### config.mk
export PLATFORM = ihp-sg13g2
export DESIGN_NAME = piso_tx_sched
export DESIGN_NICKNAME = d
export VERILOG_FILES = /design/src/rtl/piso_sched_pkg.sv /design/src/rtl/piso_shift.sv /design/src/rtl/piso_tx_sched.sv
export SDC_FILE = /design/constraint.sdc
export NUM_CORES = 1
export LEC_CHECK = 0
export ABC_CLOCK_PERIOD_IN_PS = 2300
export BUFFER_PORTS_ARGS = -buffer_cell sg13g2_buf_4
export CAP_MARGIN = 20
export CORE_ASPECT_RATIO = 2
export CORE_UTILIZATION = 40
export CTS_CLUSTER_SIZE = 6
export DETAILED_ROUTE_END_ITERATION = 8
export PLACE_DENSITY = 0.68
export SYNTH_ARGS = -nofsm -noshare
export SYNTH_HDL_FRONTEND = slang
export SYNTH_SLANG_ARGS = --single-unit
### constraint.sdc
create_clock -name clk -period 2.3 [get_ports clk]
set_clock_uncertainty 0.15 [all_clocks]
set_input_delay 0.23 -clock clk [delete_from_list [all_inputs] [get_ports clk]]
set_output_delay 0.23 -clock clk [all_outputs]
set_load 0.03 [all_outputs]
### src/rtl/piso_sched_pkg.sv
// ============================================================================
//  Module   : piso_sched_pkg
//  Purpose  : Shared state encoding and default sizing for the PISO TX scheduler
//  Revision : 1.0  initial release
// ============================================================================
`default_nettype none

package piso_sched_pkg;

    localparam int C_DEF_WIDTH   = 16;
    localparam int C_DEF_NUM_REQ = 4;

    typedef enum logic [1:0] {
        IDLE  = 2'd0,
        SHIFT = 2'd1,
        GAP   = 2'd2
    } state_t;

endpackage : piso_sched_pkg

`default_nettype wire

### src/rtl/piso_shift.sv
// ============================================================================
//  Module   : piso_shift
//  Purpose  : WIDTH-bit right shift register, parallel load, LSB as serial out
//  Revision : 1.0  initial release
// ============================================================================
`default_nettype none

module piso_shift
    import piso_sched_pkg::*;
#(
    parameter int WIDTH = C_DEF_WIDTH
) (
    input  logic             clk,
    input  logic             rst,
    input  logic             i_load,
    input  logic             i_shift,
    input  logic [WIDTH-1:0] i_din,
    output logic             o_sout
);

    logic [WIDTH-1:0] shreg_q;
    logic [WIDTH-1:0] shreg_d;

    // Load wins over shift; zeros enter from the top so an idle register drains to 0.
    always_comb begin
        shreg_d = shreg_q;
        if (i_load) begin
            shreg_d = i_din;
        end else if (i_shift) begin
            shreg_d = {1'b0, shreg_q[WIDTH-1:1]};
        end
    end

    always_ff @(posedge clk or posedge rst) begin
        if (rst) begin
            shreg_q <= '0;
        end else begin
            shreg_q <= shreg_d;
        end
    end

    assign o_sout = shreg_q[0];

endmodule : piso_shift

`default_nettype wire

### src/rtl/piso_tx_sched.sv
// ============================================================================
//  Module   : piso_tx_sched
//  Purpose  : Round-robin grant of parallel words onto one LSB-first serial line
//  Revision : 1.0  initial release
// ============================================================================
`default_nettype none

module piso_tx_sched
    import piso_sched_pkg::*;
#(
    parameter int WIDTH      = C_DEF_WIDTH,
    parameter int NUM_REQ    = C_DEF_NUM_REQ,
    parameter int GAP_CYCLES = 0
) (
    input  logic                       clk,
    input  logic                       rst,
    input  logic                       enable,
    input  logic [NUM_REQ-1:0]         req_valid,
    input  logic [NUM_REQ*WIDTH-1:0]   req_data,
    output logic [NUM_REQ-1:0]         req_ready,
    output logic                       serial_out,
    output logic                       serial_valid,
    output logic                       frame_start,
    output logic                       frame_end,
    output logic [$clog2(NUM_REQ)-1:0] active_id,
    output logic                       busy
);

    localparam int C_IDW = $clog2(NUM_REQ);
    localparam int C_CW  = $clog2(WIDTH);
    localparam int C_GW  = (GAP_CYCLES > 1) ? $clog2(GAP_CYCLES) : 1;
    localparam logic [C_CW-1:0] C_LAST_BIT = C_CW'(WIDTH - 1);
    localparam logic [C_GW-1:0] C_GAP_LAST = C_GW'((GAP_CYCLES > 0) ? GAP_CYCLES - 1 : 0);

    state_t           state_q, state_d;
    logic [C_CW-1:0]  cnt_q,   cnt_d;
    logic [C_GW-1:0]  gap_q,   gap_d;
    logic [C_IDW-1:0] ptr_q,   ptr_d;
    logic [C_IDW-1:0] id_q,    id_d;

    logic             w_grant;
    logic [C_IDW-1:0] w_win;
    logic [WIDTH-1:0] w_word;
    logic             w_sout;

    // First valid index after p, wrapping; later (larger) offsets are overwritten by nearer ones.
    function automatic logic [C_IDW-1:0] rr_pick(input logic [NUM_REQ-1:0] v,
                                                 input logic [C_IDW-1:0]   p);
        logic [C_IDW-1:0] w;
        logic [C_IDW-1:0] idx;
        w = p;
        for (int off = NUM_REQ; off >= 1; off--) begin
            idx = C_IDW'((int'(p) + off) % NUM_REQ);
            if (v[idx]) begin
                w = idx;
            end
        end
        return w;
    endfunction

    assign w_win     = rr_pick(req_valid, ptr_q);
    assign w_grant   = (state_q == IDLE) && enable && (|req_valid) && !rst;
    assign w_word    = req_data[int'(w_win)*WIDTH +: WIDTH];
    assign req_ready = w_grant ? (NUM_REQ'(1) << w_win) : '0;

    always_comb begin
        state_d = state_q;
        cnt_d   = cnt_q;
        gap_d   = gap_q;
        ptr_d   = ptr_q;
        id_d    = id_q;
        case (state_q)
            IDLE: begin
                if (w_grant) begin
                    state_d = SHIFT;
                    cnt_d   = '0;
                    ptr_d   = w_win;
                    id_d    = w_win;
                end
            end
            SHIFT: begin
                cnt_d = cnt_q + 1'b1;
                if (cnt_q == C_LAST_BIT) begin
                    cnt_d   = '0;
                    gap_d   = '0;
                    state_d = (GAP_CYCLES > 0) ? GAP : IDLE;
                end
            end
            GAP: begin
                if (gap_q == C_GAP_LAST) begin
                    state_d = IDLE;
                end else begin
                    gap_d = gap_q + 1'b1;
                end
            end
            default: state_d = IDLE;
        endcase
    end

    // Pointer resets to the last index so requester 0 is searched first.
    always_ff @(posedge clk or posedge rst) begin
        if (rst) begin
            state_q <= IDLE;
            cnt_q   <= '0;
            gap_q   <= '0;
            ptr_q   <= C_IDW'(NUM_REQ - 1);
            id_q    <= '0;
        end else begin
            state_q <= state_d;
            cnt_q   <= cnt_d;
            gap_q   <= gap_d;
            ptr_q   <= ptr_d;
            id_q    <= id_d;
        end
    end

    piso_shift #(
        .WIDTH (WIDTH)
    ) u_shift (
        .clk     (clk),
        .rst     (rst),
        .i_load  (w_grant),
        .i_shift (state_q == SHIFT),
        .i_din   (w_word),
        .o_sout  (w_sout)
    );

    assign serial_valid = (state_q == SHIFT);
    assign serial_out   = serial_valid & w_sout;
    assign frame_start  = serial_valid && (cnt_q == '0);
    assign frame_end    = serial_valid && (cnt_q == C_LAST_BIT);
    assign busy         = (state_q != IDLE);
    assign active_id    = id_q;

endmodule : piso_tx_sched

`default_nettype wire

### After elaboration in Yosys (flattened, before gate mapping)

Index checks and enable logic that the tools add are counted.

* flip-flop bits (word level): 27
* bits in latches: 0
* memory bits (writable): 0
* bits in read-only memories: 0
* bits of input ports: 71
* output and inout port bits: 11
* word-level logic and storage cells: 67
* memories kept: 0

* add/sub/neg operators: 6
* multiply operators: 0
* divide/modulo/power cells: 0
* magnitude comparators: 4
* equality and inequality tests: 6
* shifts and indexed selects: 2
* mux-type cells: 25
* bitwise gates (word level): 1
* reductions and logical operators: 17

Operators with widths (count)
* variable part select 64 x 7 -> 16 bit: 1
* two-way mux 16 bit: 2
* two-way mux 2 bit: 7
* less-than comparator 2 x 3 -> 1 bit (second input constant): 4
* two-way mux 4 bit: 3
* binary-select mux 1 bit (select 2 bit): 4
* one-hot mux 4 bit (2 select lines): 1
* nonzero test 2 bit: 4
* two-way mux 1 bit: 6
* one-hot mux 2 bit (3 select lines): 1
* AND reduction 2 bit: 3
* logical AND 1 bit: 5
* adder 2 x 1 -> 2 bit (second input constant): 2
* adder 2 bit (second input constant): 2
* adder 4 x 1 -> 4 bit (second input constant): 1
* equality test 4 bit (second input constant): 1
* logical NOT 4 bit: 1
* != test 2 bit (second input constant): 2
* OR reduction 4 bit: 1
* << shifter 1 x 2 -> 4 bit (first input constant): 1
* AND reduction 3 bit: 1
* equality test 2 x 1 -> 1 bit (second input constant): 1
* equality test 2 bit (second input constant): 1
* logical NOT 2 bit: 1
* 5 further kinds: 5

### Depth between registers and ports, before layout

Gate-level depths: netlist of the first run.

* depth after elaboration: 9
* mapped depth: 8
* mapped depth without buffers: 6

### Modules after synthesis

A second synthesis of the first run with hierarchy kept.

* cell total of the unflattened synthesis: 139
* area total of the unflattened synthesis: 3178.8 um^2

By module, submodules not included
* piso_tx_sched: instances 1, cells each 85, area an instance 1689.2 um^2, sequential area each 440.9 um^2
* piso_shift: instances 1, cells each 54, area an instance 1489.6 um^2, sequential area each 783.8 um^2

### Worst setup path after synthesis of the first run

Ideal clock, no wire load.

* kind: reg2out
* start point: reg state_q[0]
* end point: out req_ready[3]
* data arrival time: 1.290 ns
* setup slack: 0.630 ns
* stages on the path, launching flop included: 7
* buffers on the path: 3
* cell sequence: dfrbpq_1 > buf_2 > nor4_2 > and2_1 > buf_4 > buf_8 > nor2b_1

* longest elaborated chain between the ends: 5

RTL lines
* from (decl): line piso_tx_sched.sv:35 `state_t state_q, state_d;`
* from (signal assigned): line piso_tx_sched.sv:109 `state_q <= state_d;`
* logical NOT 2 bit: line piso_tx_sched.sv:62 `assign w_grant = (state_q == IDLE) && enable && (|req_valid) && !rst;`
* logical AND 1 bit (3 in a row): line piso_tx_sched.sv:62
* two-way mux 4 bit: line piso_tx_sched.sv:64 `assign req_ready = w_grant ? (NUM_REQ'(1) << w_win) : '0;`
* to (decl): line piso_tx_sched.sv:20 `output logic [NUM_REQ-1:0] req_ready,`

No other way between the ends.

### Worst setup path in the final report of the first run

* start point: reg ptr_q[1]
* end point: out req_ready[0]

* longest elaborated chain between the ends: 9
* elaborated cells between the ends (all ways): 18

RTL lines
* from (decl): line piso_tx_sched.sv:38 `logic [C_IDW-1:0] ptr_q, ptr_d;`
* from (signal assigned): line piso_tx_sched.sv:106 `ptr_q <= C_IDW'(NUM_REQ - 1);`
* from (signal assigned): line piso_tx_sched.sv:112 `ptr_q <= ptr_d;`
* adder 2 x 1 -> 2 bit: line piso_tx_sched.sv:53 `idx = C_IDW'((int'(p) + off) % NUM_REQ);`
* binary-select mux 1 bit (select 2 bit): line piso_tx_sched.sv:54 `if (v[idx]) begin`
* two-way mux 1 bit (implied by the code): line piso_tx_sched.sv:54
* two-way mux 2 bit (3 in a row): line piso_tx_sched.sv:54
* two-way mux 2 bit *: line piso_tx_sched.sv:54
* << shifter 1 x 2 -> 4 bit *: line piso_tx_sched.sv:64
* two-way mux 4 bit *: line piso_tx_sched.sv:64

Mark *: on every way between the ends. The rest lies on a longest branch, timed or not. The select of a mux whose other input is x is not followed.

==> run_results.csv, run 1 <==
group,metric,value,unit
cells_and_area,drive_gt1_frac,0.300,
yosys,synth_cell_types,24,
cells_and_area,instances_no_fill,300,
cells_and_area,final-seq-area,1220,sq um
timing,drv_fanout,0,
critical_path,cp-end-kind,"primary output",
power,p_total,1.97,mW
critical_path,worstPathCellList,"nand2b_1, and2_1, a221oi_1, buf_1, buf_1, and2_1, buf_4",
timing,max_slew_margin,0.886,
yosys,syn_nets,270,
yosys,synth.top_cell.area_share,0.391,
die,dieArea,15600,sq um
clock_network,path_clk_slew,0.05,ns
detailed_routing,first_pass_iters,4,
clock_network,cts_buffers,5,
cells_and_area,areaGrowthSynthToFinish,41.1,%
detailed_routing,ant_nets,0,
grt,grt_pass1_wl,11700,um
timing,hold_violations,0,
yosys,yosys.area.top_type,"dfrbpq_1",
power,p_int,1.37,mW
critical_path,cp_slowest_cell,"a221oi_1",
power,p_leak,220,nW
timing,rsz0062_at_grt,"no",
critical_path,critPathKind,"reg2out",
detailed_routing,via_per_inst,5.63,
critical_path,cp_max_fo,8,
placement,placement.io_buffers,81,
yosys,ys_ff_latch,25,
die,rows,32,
yosys,synth_cells,199,
grt,grtUsageTotal,0.0702,
yosys,synth_ff_type,"dfrbpq_1",
grt,grt_pass1_vias,1773,
grt,grt_overflow,0,
clock_network,cts_root_buffer,"buf_4",
clock_network,cts_max_path_buffers,2,
critical_path,max_stage_delay,0.25,ns
cells_and_area,fillCellCount,440,
hold_path,hold_start,"req_data[45]",
critical_path,r2r-start,"ptr_q[1]",
clock_network,cts_tree,"built",
cells_and_area,fin_nets,370,
placement,dpl.cell_count,292,
timing,tightest_slew,0.285,ns
clock_network,clk_latency,0.20,ns
yosys,ys_seq_area_frac,0.391,
detailed_routing,finalWirelength,7540,um
power,power_frac_seq,0.467,
die,io_pins,82,
detailed_routing,drt-initial-drc-count,140,
clock_network,htree_levels,2,
placement,place_congestion,0.513,
detailed_routing,drc,0,
hold_path,hp-class,"in2reg",
die,die_w,97.6,um
yosys,synthesis.area,3130,sq um
critical_path,r2r-end,"u_shift.shreg_q[1]",
power,p_per_area,447,nW/um^2
placement,dp_hpwl,6290,um
clock_network,post_cts_resized,0,
hold_path,hold_path_end,"u_shift.shreg_q[13]",
detailed_routing,routedWlPerCell,25.1,um
die,dieHeight,160,um
power,peakVddDrop,4350,uV
critical_path,critPathArrivalTime,1.50,ns
clock_network,clock_sinks,25,
detailed_routing,via_count,1690,
cells_and_area,diodes,0,
grt,grt_max_degree,9,
die,initial_core_util,0.418,
timing,period_needed,1.88,ns
die,nWellTaps,0,
hold_path,worstHoldPathCells,3,
clock_network,hold_buffers,0,
clock_network,cts_setup_buffers,0,
timing,setup_tns,0,ns
power,power_frac_clock,0.092,
critical_path,rrSetupSlack,0.57,ns
job,maxCapViolCount,0,
grt,antenna_found_initial,0,
critical_path,r2r_cells,8,
timing,finalSetupViolations,0,
die,coreArea,7490,sq um
timing,min_period_over_period,0.818,
timing,slew_viol_final,0,
yosys,syn-mean-instance-area,15.7,sq um
yosys,netlist_top_cells_area,"dfrbpq_1 (39%), mux2_1 (13%), o21ai_1 (8.4%)",
cells_and_area,final_util,0.590,
critical_path,cp-start-kind,"flop",
power,p_comb_frac,0.441,
power,power_switching,604,uW
critical_path,worstPathRequired,1.92,ns
status,outcome,"complete, no violations",
timing,fmax,531,MHz
yosys,yosysWarnings,1,
cells_and_area,multi_input_area,1670,sq um
power,p_sw_frac,0.306,
-- sequential cells by signal, summed over array words and instances (netlist names) --
name / cells
state_q: 1
u_shift.shreg_q: 16
active_id: 2
ptr_q: 2
cnt_q: 4
-- metrics by stage --
stage	setup WS, ns	hold WS (ns)	area, sq um
2_1_floorplan	0.630	0.148	3130
3_3_place_gp	0.608	0.154	4330
3_5_place_dp	0.556	0.162	4330
4_1_cts	0.412	0.101	4420
5_1_grt	0.263	0.102	4420
6_report	0.418	0.102	4420
-- power by group through the flow --
stage / sequential [mW] / combinational, mW / clock (mW)
after floorplan: 0.923 / 0.616 / 0
after global placement: 0.928 / 0.859 / 0
after detailed placement: 0.932 / 0.866 / 0
after CTS: 0.924 / 0.877 / 0.185
after global routing: 0.943 / 0.970 / 0.205
final: 0.922 / 0.870 / 0.183
-- cells by family after synthesis --
family,synth area share
compound gates,0.185
simple gates,0.214
buf+inv,0.0765
flops,0.391
mux,0.133
-- cell type report --
class	count	area share
Multi-Input combinational cell	151	0.377
Timing Repair Buffer	108	0.314
Sequential cell	25	0.277
Clock buffer	5	0.0164
Inverter	8	0.0111
Clock inverter	3	0.00370
-- worst max-delay path, delay by kind of cell (launching register included) --
kind / cells / cell delay, ns
buf+inv: 3 / 0.48
simple gates: 3 / 0.35
compound gates: 1 / 0.25
flops: 1 / 0.22
-- worst max-delay path by stage --
| stage | startpoint | end | slack [ns] | cells past startpoint |
|---|---|---|---|---|
| floorplan | state_q[0] | req_ready[3] | 0.63 | 6 |
| global placement | req_valid[2] | u_shift.shreg_q[4] | 0.61 | 9 |
| detailed placement | req_valid[0] | u_shift.shreg_q[1] | 0.56 | 9 |
| CTS | ptr_q[1] | req_ready[2] | 0.41 | 7 |
| global route | ptr_q[1] | req_ready[0] | 0.26 | 7 |
| finish | ptr_q[1] | req_ready[0] | 0.42 | 7 |
-- cells in the mapped netlist (all sizes together) (4+ instances only) --
cell     n
a21oi    5
a221oi  16
and2     6
and3     4
buf     15
dfrbpq  25
inv      8
mux2    23
nand2    7
nand2b  27
nor2    19
o21ai   29
-- layer usage --
| metal | share of wire | GRT usage | routed length (um) |
|---|---|---|---|
| Metal4 | 0.018 | 0 | 138 |
| Metal2 | 0.64 | 0.211 | 4860 |
| Metal3 | 0.34 | 0.0843 | 2550 |
| Metal5 | 0 | 0 | 0 |
-- cells in the final DEF (no fill, tap or decap), drive strengths merged --
cell	instances
nor2	19
and3	4
inv	11
nand3	2
nor3	3
nand2b	27
a21oi	5
and2	6
o21ai	29
nor2b	3
nand3b	1
buf	113
mux2	23
a21o	3
nand2	7
nor4	3
a221oi	16
dfrbpq	25
(Power assumes the default switching activity.)
==> run 2: changes to the inputs <==
Settings changed: ABC_AREA set to 1, ABC_CLOCK_PERIOD_IN_PS 2300 to 2000, PLACE_DENSITY 0.68 to 0.66.
Clock period 2.3 ns to 2 ns, I/O delays scaled along.
==> run_results.csv, run 2 <==
group,metric,value,unit
yosys,yosysMostFrequentCell,"nand2_1",
placement,place_ws,0.236,ns
status,outcome,"complete, no violations",
critical_path,critPathArrivalTime,1.42,ns
clock_network,clock_sinks,25,
grt,grt_pass1_vias,2116,
timing,hold_violations,0,
hold_path,hp-class,"in2reg",
power,peakVddDrop,5290,uV
grt,antenna_found_initial,0,
detailed_routing,wl_metal2,5800,um
detailed_routing,drt-initial-drc-count,124,
die,dieArea,17100,sq um
cells_and_area,mostFrequentLayoutCell,"buf_4",
yosys,synthMuxAreaShare,0,
grt,grtUsageTotal,0.0766,
yosys,ys_seq_area_frac,0.345,
detailed_routing,via_count,2104,
yosys,synth_simple_gate_area_frac,0.498,
job,maxCapViolCount,0,
grt,grt_pass1_wl,14100,um
critical_path,cp_max_fo,8,
cells_and_area,fillCellCount,553,
yosys,ys_ff_latch,25,
clock_network,hold_buffers,0,
timing,setup_slack,0.232,ns
timing,slew_viol_final,0,
detailed_routing,routedWlPerCell,23.8,um
yosys,synth_commonest_cells,"nand2_1 (65), nand3_1 (53), nor2b_1 (33)",
yosys,synth_xor_area_frac,0.00817,
timing,drv_fanout,0,
die,io_pins,82,
timing,max_slew_margin,0.878,
yosys,netlist_top_cells_area,"dfrbpq_1 (34%), nand3_1 (14%), nand2_1 (13%)",
cells_and_area,fin_nets,458,
placement,dpl.cell_count,379,
critical_path,cp-end-kind,"primary output",
die,nWellTaps,0,
hold_path,worstHoldPathCells,4,
die,rows,34,
critical_path,rrSetupSlack,0.23,ns
detailed_routing,via_per_inst,5.42,
power,p_per_area,642,nW/um^2
timing,rsz0062_at_grt,"no",
grt,grt_max_degree,9,
detailed_routing,drc,0,
cells_and_area,largest_register,"u_shift.shreg_q",
hold_path,hold_start,"req_data[53]",
yosys,syn-mean-instance-area,12.4,sq um
clock_network,clk_latency,0.20,ns
cells_and_area,layout_common_cells,"buf_4 (86), nand2_1 (65), nand3_1 (53)",
cells_and_area,areaGrowthSynthToFinish,36.6,%
critical_path,critPathKind,"reg2out",
cells_and_area,drive_gt1_frac,0.325,
placement,placement.io_buffers,81,
timing,holdWs,0.140,ns
detailed_routing,first_pass_iters,4,
timing,min_period_over_period,0.884,
yosys,synth_cells,287,
placement,place_congestion,0.559,
detailed_routing,wl_metal4,273,um
yosys,synthesis.area,3550,sq um
timing,fmax,565,MHz
critical_path,worstPathRequired,1.65,ns
critical_path,r2r-end,"u_shift.shreg_q[0]",
yosys,synth_comb_area_leader,"simple AND/OR/NAND/NOR gates",
placement,dp_hpwl,8010,um
die,initial_core_util,0.417,
die,dieHeight,168,um
detailed_routing,wl_metal3,3170,um
clock_network,cts_tree,"built",
die,die_w,102,um
yosys,synth_compound_area_frac,0.0786,
timing,setup_tns,0,ns
yosys,syn_nets,358,
detailed_routing,finalWirelength,9240,um
timing,tightest_slew,0.305,ns
clock_network,htree_levels,2,
yosys,yosys.area.top_type,"dfrbpq_1",
cells_and_area,instances_no_fill,388,
timing,finalSetupViolations,0,
cells_and_area,largest_reg_flops,16,
yosys,yosysWarnings,1,
yosys,synth_ff_type,"dfrbpq_1",
cells_and_area,reg.largest.list,"u_shift.shreg_q: 16 flops, cnt_q: 4 flops",
yosys,synth_cell_types,26,
timing,period_needed,1.77,ns
detailed_routing,ant_nets,0,
critical_path,cp-start-kind,"flop",
yosys,synth.top_cell.area_share,0.345,
clock_network,path_clk_slew,0.05,ns
clock_network,cts_buffers,5,
critical_path,r2r-start,"ptr_q[0]",
grt,grt_overflow,0,
die,coreArea,8510,sq um
clock_network,cts_root_buffer,"buf_4",
critical_path,r2r_cells,12,
power,p_leak,248,nW
hold_path,hold_path_end,"u_shift.shreg_q[5]",
cells_and_area,diodes,0,
clock_network,cts_max_path_buffers,2,
[run 2: routing by layer]
metal   global-route usage  vias up  share of wire
Metal2               0.238      911           0.63
Metal1                   -     1149              -
Metal5                   0        -              0
Metal3              0.0900       44           0.34
Metal4                   0        0          0.030
[run 2: how the worst max path moves through the flow]
stage | from | end | slack [ns]
6_report | ptr_q[0] | req_ready[2] | 0.23
5_1_grt | ptr_q[0] | req_ready[2] | 0.09
4_1_cts | ptr_q[0] | req_ready[3] | 0.01
3_5_place_dp | ptr_q[0] | u_shift.shreg_q[0] | 0.24
3_3_place_gp | ptr_q[0] | u_shift.shreg_q[3] | 0.28
2_1_floorplan | rst | req_ready[0] | 0.07
[run 2: layout make-up]
class | count | area (sq um) | share of cell area
clock buffers | 5 | 72.6 | 0.0150
multi-input cells | 232 | 2080 | 0.428
repair buffers | 105 | 1360 | 0.279
inverters | 18 | 105 | 0.0217
clock inverters | 3 | 16.3 | 0.00336
flip-flops and latches | 25 | 1230 | 0.253
[run 2: worst max-delay path, cell delays in order, from the launching register on]
cell and delay [ns]:
dfrbpq_2 0.24, buf_2 0.12, xnor2_1 0.09, nor2_2 0.08
nor2_2 0.05, nand2_2 0.04, nand3_1 0.13, nand2_2 0.13
nand2_2 0.11, nor2_1 0.09, buf_4 0.13
[run 2: timing repair]
| action | 4_1_cts | 5_1_grt |
|---|---|---|
| endpoints found under the setup margin | 0 | 2 |
| setup buffers | 0 | 2 |
| gates resized for setup | 0 | 2 |
[run 2: where the power goes]
group	switching, mW	internal (mW)
Sequential	0.0984	0.990
Combinational	1.10	0.723
Clock	0.109	0.0969
Total	1.31	1.81
[run 2: logic make-up after synthesis]
kind of cell,after synthesis
AND/OR/NAND/NOR,205
buffers and inverters,30
AO/OA/AOI/OAI,25
flip-flops,25
XOR/XNOR,2
[run 2: per-stage QoR]
stage / utilization / power (mW) / instance area [sq um]
3_5_place_dp: 0.558 / 2.92 / 4750
4_1_cts: 0.569 / 3.13 / 4840
2_1_floorplan: - / 2.43 / 3550
3_3_place_gp: 0.558 / 2.90 / 4750
5_1_grt: 0.570 / 3.37 / 4850
6_report: 0.570 / 3.12 / 4850
==> run 3: changes to the inputs <==
Settings changed: REMOVE_ABC_BUFFERS set to 1.
==> run_results.csv, run 3 (synthesized netlist as in run 2, its figures left out) <==
group,metric,value,unit
status,outcome,"complete, no violations",
cells_and_area,final-seq-area,1230,sq um
timing,period_needed,1.81,ns
die,coreArea,8510,sq um
die,initial_core_util,0.417,
clock_network,cts_max_path_buffers,2,
die,dieArea,17100,sq um
timing,setup_tns,0,ns
timing,fmax,552,MHz
timing,finalSetupViolations,0,
clock_network,cts_root_buffer,"buf_4",
detailed_routing,via_count,2107,
die,nWellTaps,0,
cells_and_area,diodes,0,
cells_and_area,largest_register,"u_shift.shreg_q",
die,rows,34,
die,io_pins,82,
timing,max_slew_margin,0.910,
hold_path,hp-class,"in2reg",
cells_and_area,mostFrequentLayoutCell,"buf_4",
detailed_routing,finalWirelength,8670,um
timing,rsz0062_at_grt,"no",
grt,grt_pass1_vias,2156,
die,die_w,102,um
critical_path,cp_max_fo,8,
cells_and_area,post-route-cell-area,4840,sq um
job,maxCapViolCount,0,
cells_and_area,reg.largest.list,"u_shift.shreg_q: 16 flops, cnt_q: 4 flops",
timing,min_period_over_period,0.905,
detailed_routing,first_pass_iters,4,
cells_and_area,drive_gt1_frac,0.323,
detailed_routing,drt-initial-drc-count,116,
timing,hold_violations,0,
timing,slew_viol_final,0,
critical_path,critPathKind,"reg2out",
critical_path,critPathArrivalTime,1.46,ns
critical_path,worstPathRequired,1.65,ns
detailed_routing,drc,0,
placement,placement.io_buffers,81,
clock_network,clock_sinks,25,
placement,placed_area,4750,sq um
clock_network,cts_buffers,5,
detailed_routing,routedWlPerCell,22.4,um
placement,place_congestion,0.508,
timing,tightest_slew,0.226,ns
grt,grtUsageTotal,0.0726,
detailed_routing,ant_nets,0,
grt,antenna_found_initial,0,
cells_and_area,instances_no_fill,387,
clock_network,htree_levels,2,
die,dieHeight,168,um
detailed_routing,via_per_inst,5.44,
power,p_per_area,637,nW/um^2
placement,dpl.cell_count,378,
grt,grt_max_degree,9,
cells_and_area,layout_common_cells,"buf_4 (86), nand2_1 (65), nand3_1 (53)",
placement,place_ws,0.173,ns
cells_and_area,areaGrowthSynthToFinish,36.4,%
timing,holdWs,0.137,ns
clock_network,clk_latency,0.19,ns
cells_and_area,fin_nets,457,
critical_path,cp-start-kind,"flop",
grt,grt_pass1_wl,13800,um
timing,drv_fanout,0,
placement,dp_hpwl,7510,um
cells_and_area,largest_reg_flops,16,
clock_network,path_clk_slew,0.05,ns
timing,setup_slack,0.190,ns
cells_and_area,fillCellCount,539,
clock_network,cts_tree,"built",
critical_path,cp-end-kind,"primary output",
power,peakVddDrop,7690,uV
grt,grt_overflow,0,
power,p_leak,253,nW
cells_and_area,multi_input_area,2080,sq um
## run 3: changes by cell type in the layout (fill, tap and decap cells not counted)
cell	before	now
buf_2	3	2
## run 3: final cells by class
cell class | instances | share of cell area
Inverter | 18 | 0.0217
Clock buffer | 5 | 0.0150
Multi-Input combinational cell | 232 | 0.429
Timing Repair Buffer | 104 | 0.278
Clock inverter | 3 | 0.00337
Sequential cell | 25 | 0.253
## run 3: critical path, stage by stage (launching register included)
cell      delay (ns)
dfrbpq_2        0.25
buf_1           0.14
nand2_2         0.07
inv_2           0.04
nor2_2          0.04
nor2_2          0.08
nor2_2          0.05
nand2_2         0.04
nand3_1         0.13
nand2_2         0.10
nand2_2         0.12
nor2_1          0.09
buf_4           0.13
## run 3: repair_timing
action | CTS | global route
setup buffers | 0 | 1
hold buffers | 0 | 0
resized for setup | 0 | 1
setup endpoints to repair | 0 | 8
## run 3: per-stage QoR
| stage | power, mW | utilization |
|---|---|---|
| final | 3.08 | 0.569 |
| after global routing | 3.36 | 0.569 |
| after CTS | 3.10 | 0.568 |
| after detailed placement | 2.89 | 0.558 |
| after global placement | 2.88 | 0.558 |
| after floorplan | 2.30 | - |
## run 3: final timing paths
kind,start,slack [ns],cells after the start,endpoint
hold / removal,req_data[34],0.14,5,u_shift.shreg_q[2]
max in group asynchronous,rst,0.75,5,u_shift.shreg_q[3]
min in group asynchronous,rst,0.17,2,cnt_q[3]
setup reg to reg,ptr_q[0],0.21,15,u_shift.shreg_q[5]
setup / recovery,ptr_q[0],0.19,12,req_ready[2]
hold reg to reg,active_id[0],0.15,2,active_id[0]
## run 3: power breakdown
part,switching [mW],total [mW],internal [mW]
combinational,1.07,1.79,0.719
sequential,0.0966,1.09,0.990
clock,0.107,0.204,0.0969
total,1.28,3.08,1.81
## run 3: routing by layer
metal   global-route usage  wire length (um)  part of all wire  vias up
Metal5                   0                 0                 0        -
Metal4                   0               127             0.015        0
Metal3              0.0927              3200              0.37       28
Metal2               0.215              5340              0.62      926
Metal1                   -                 -                 -     1153
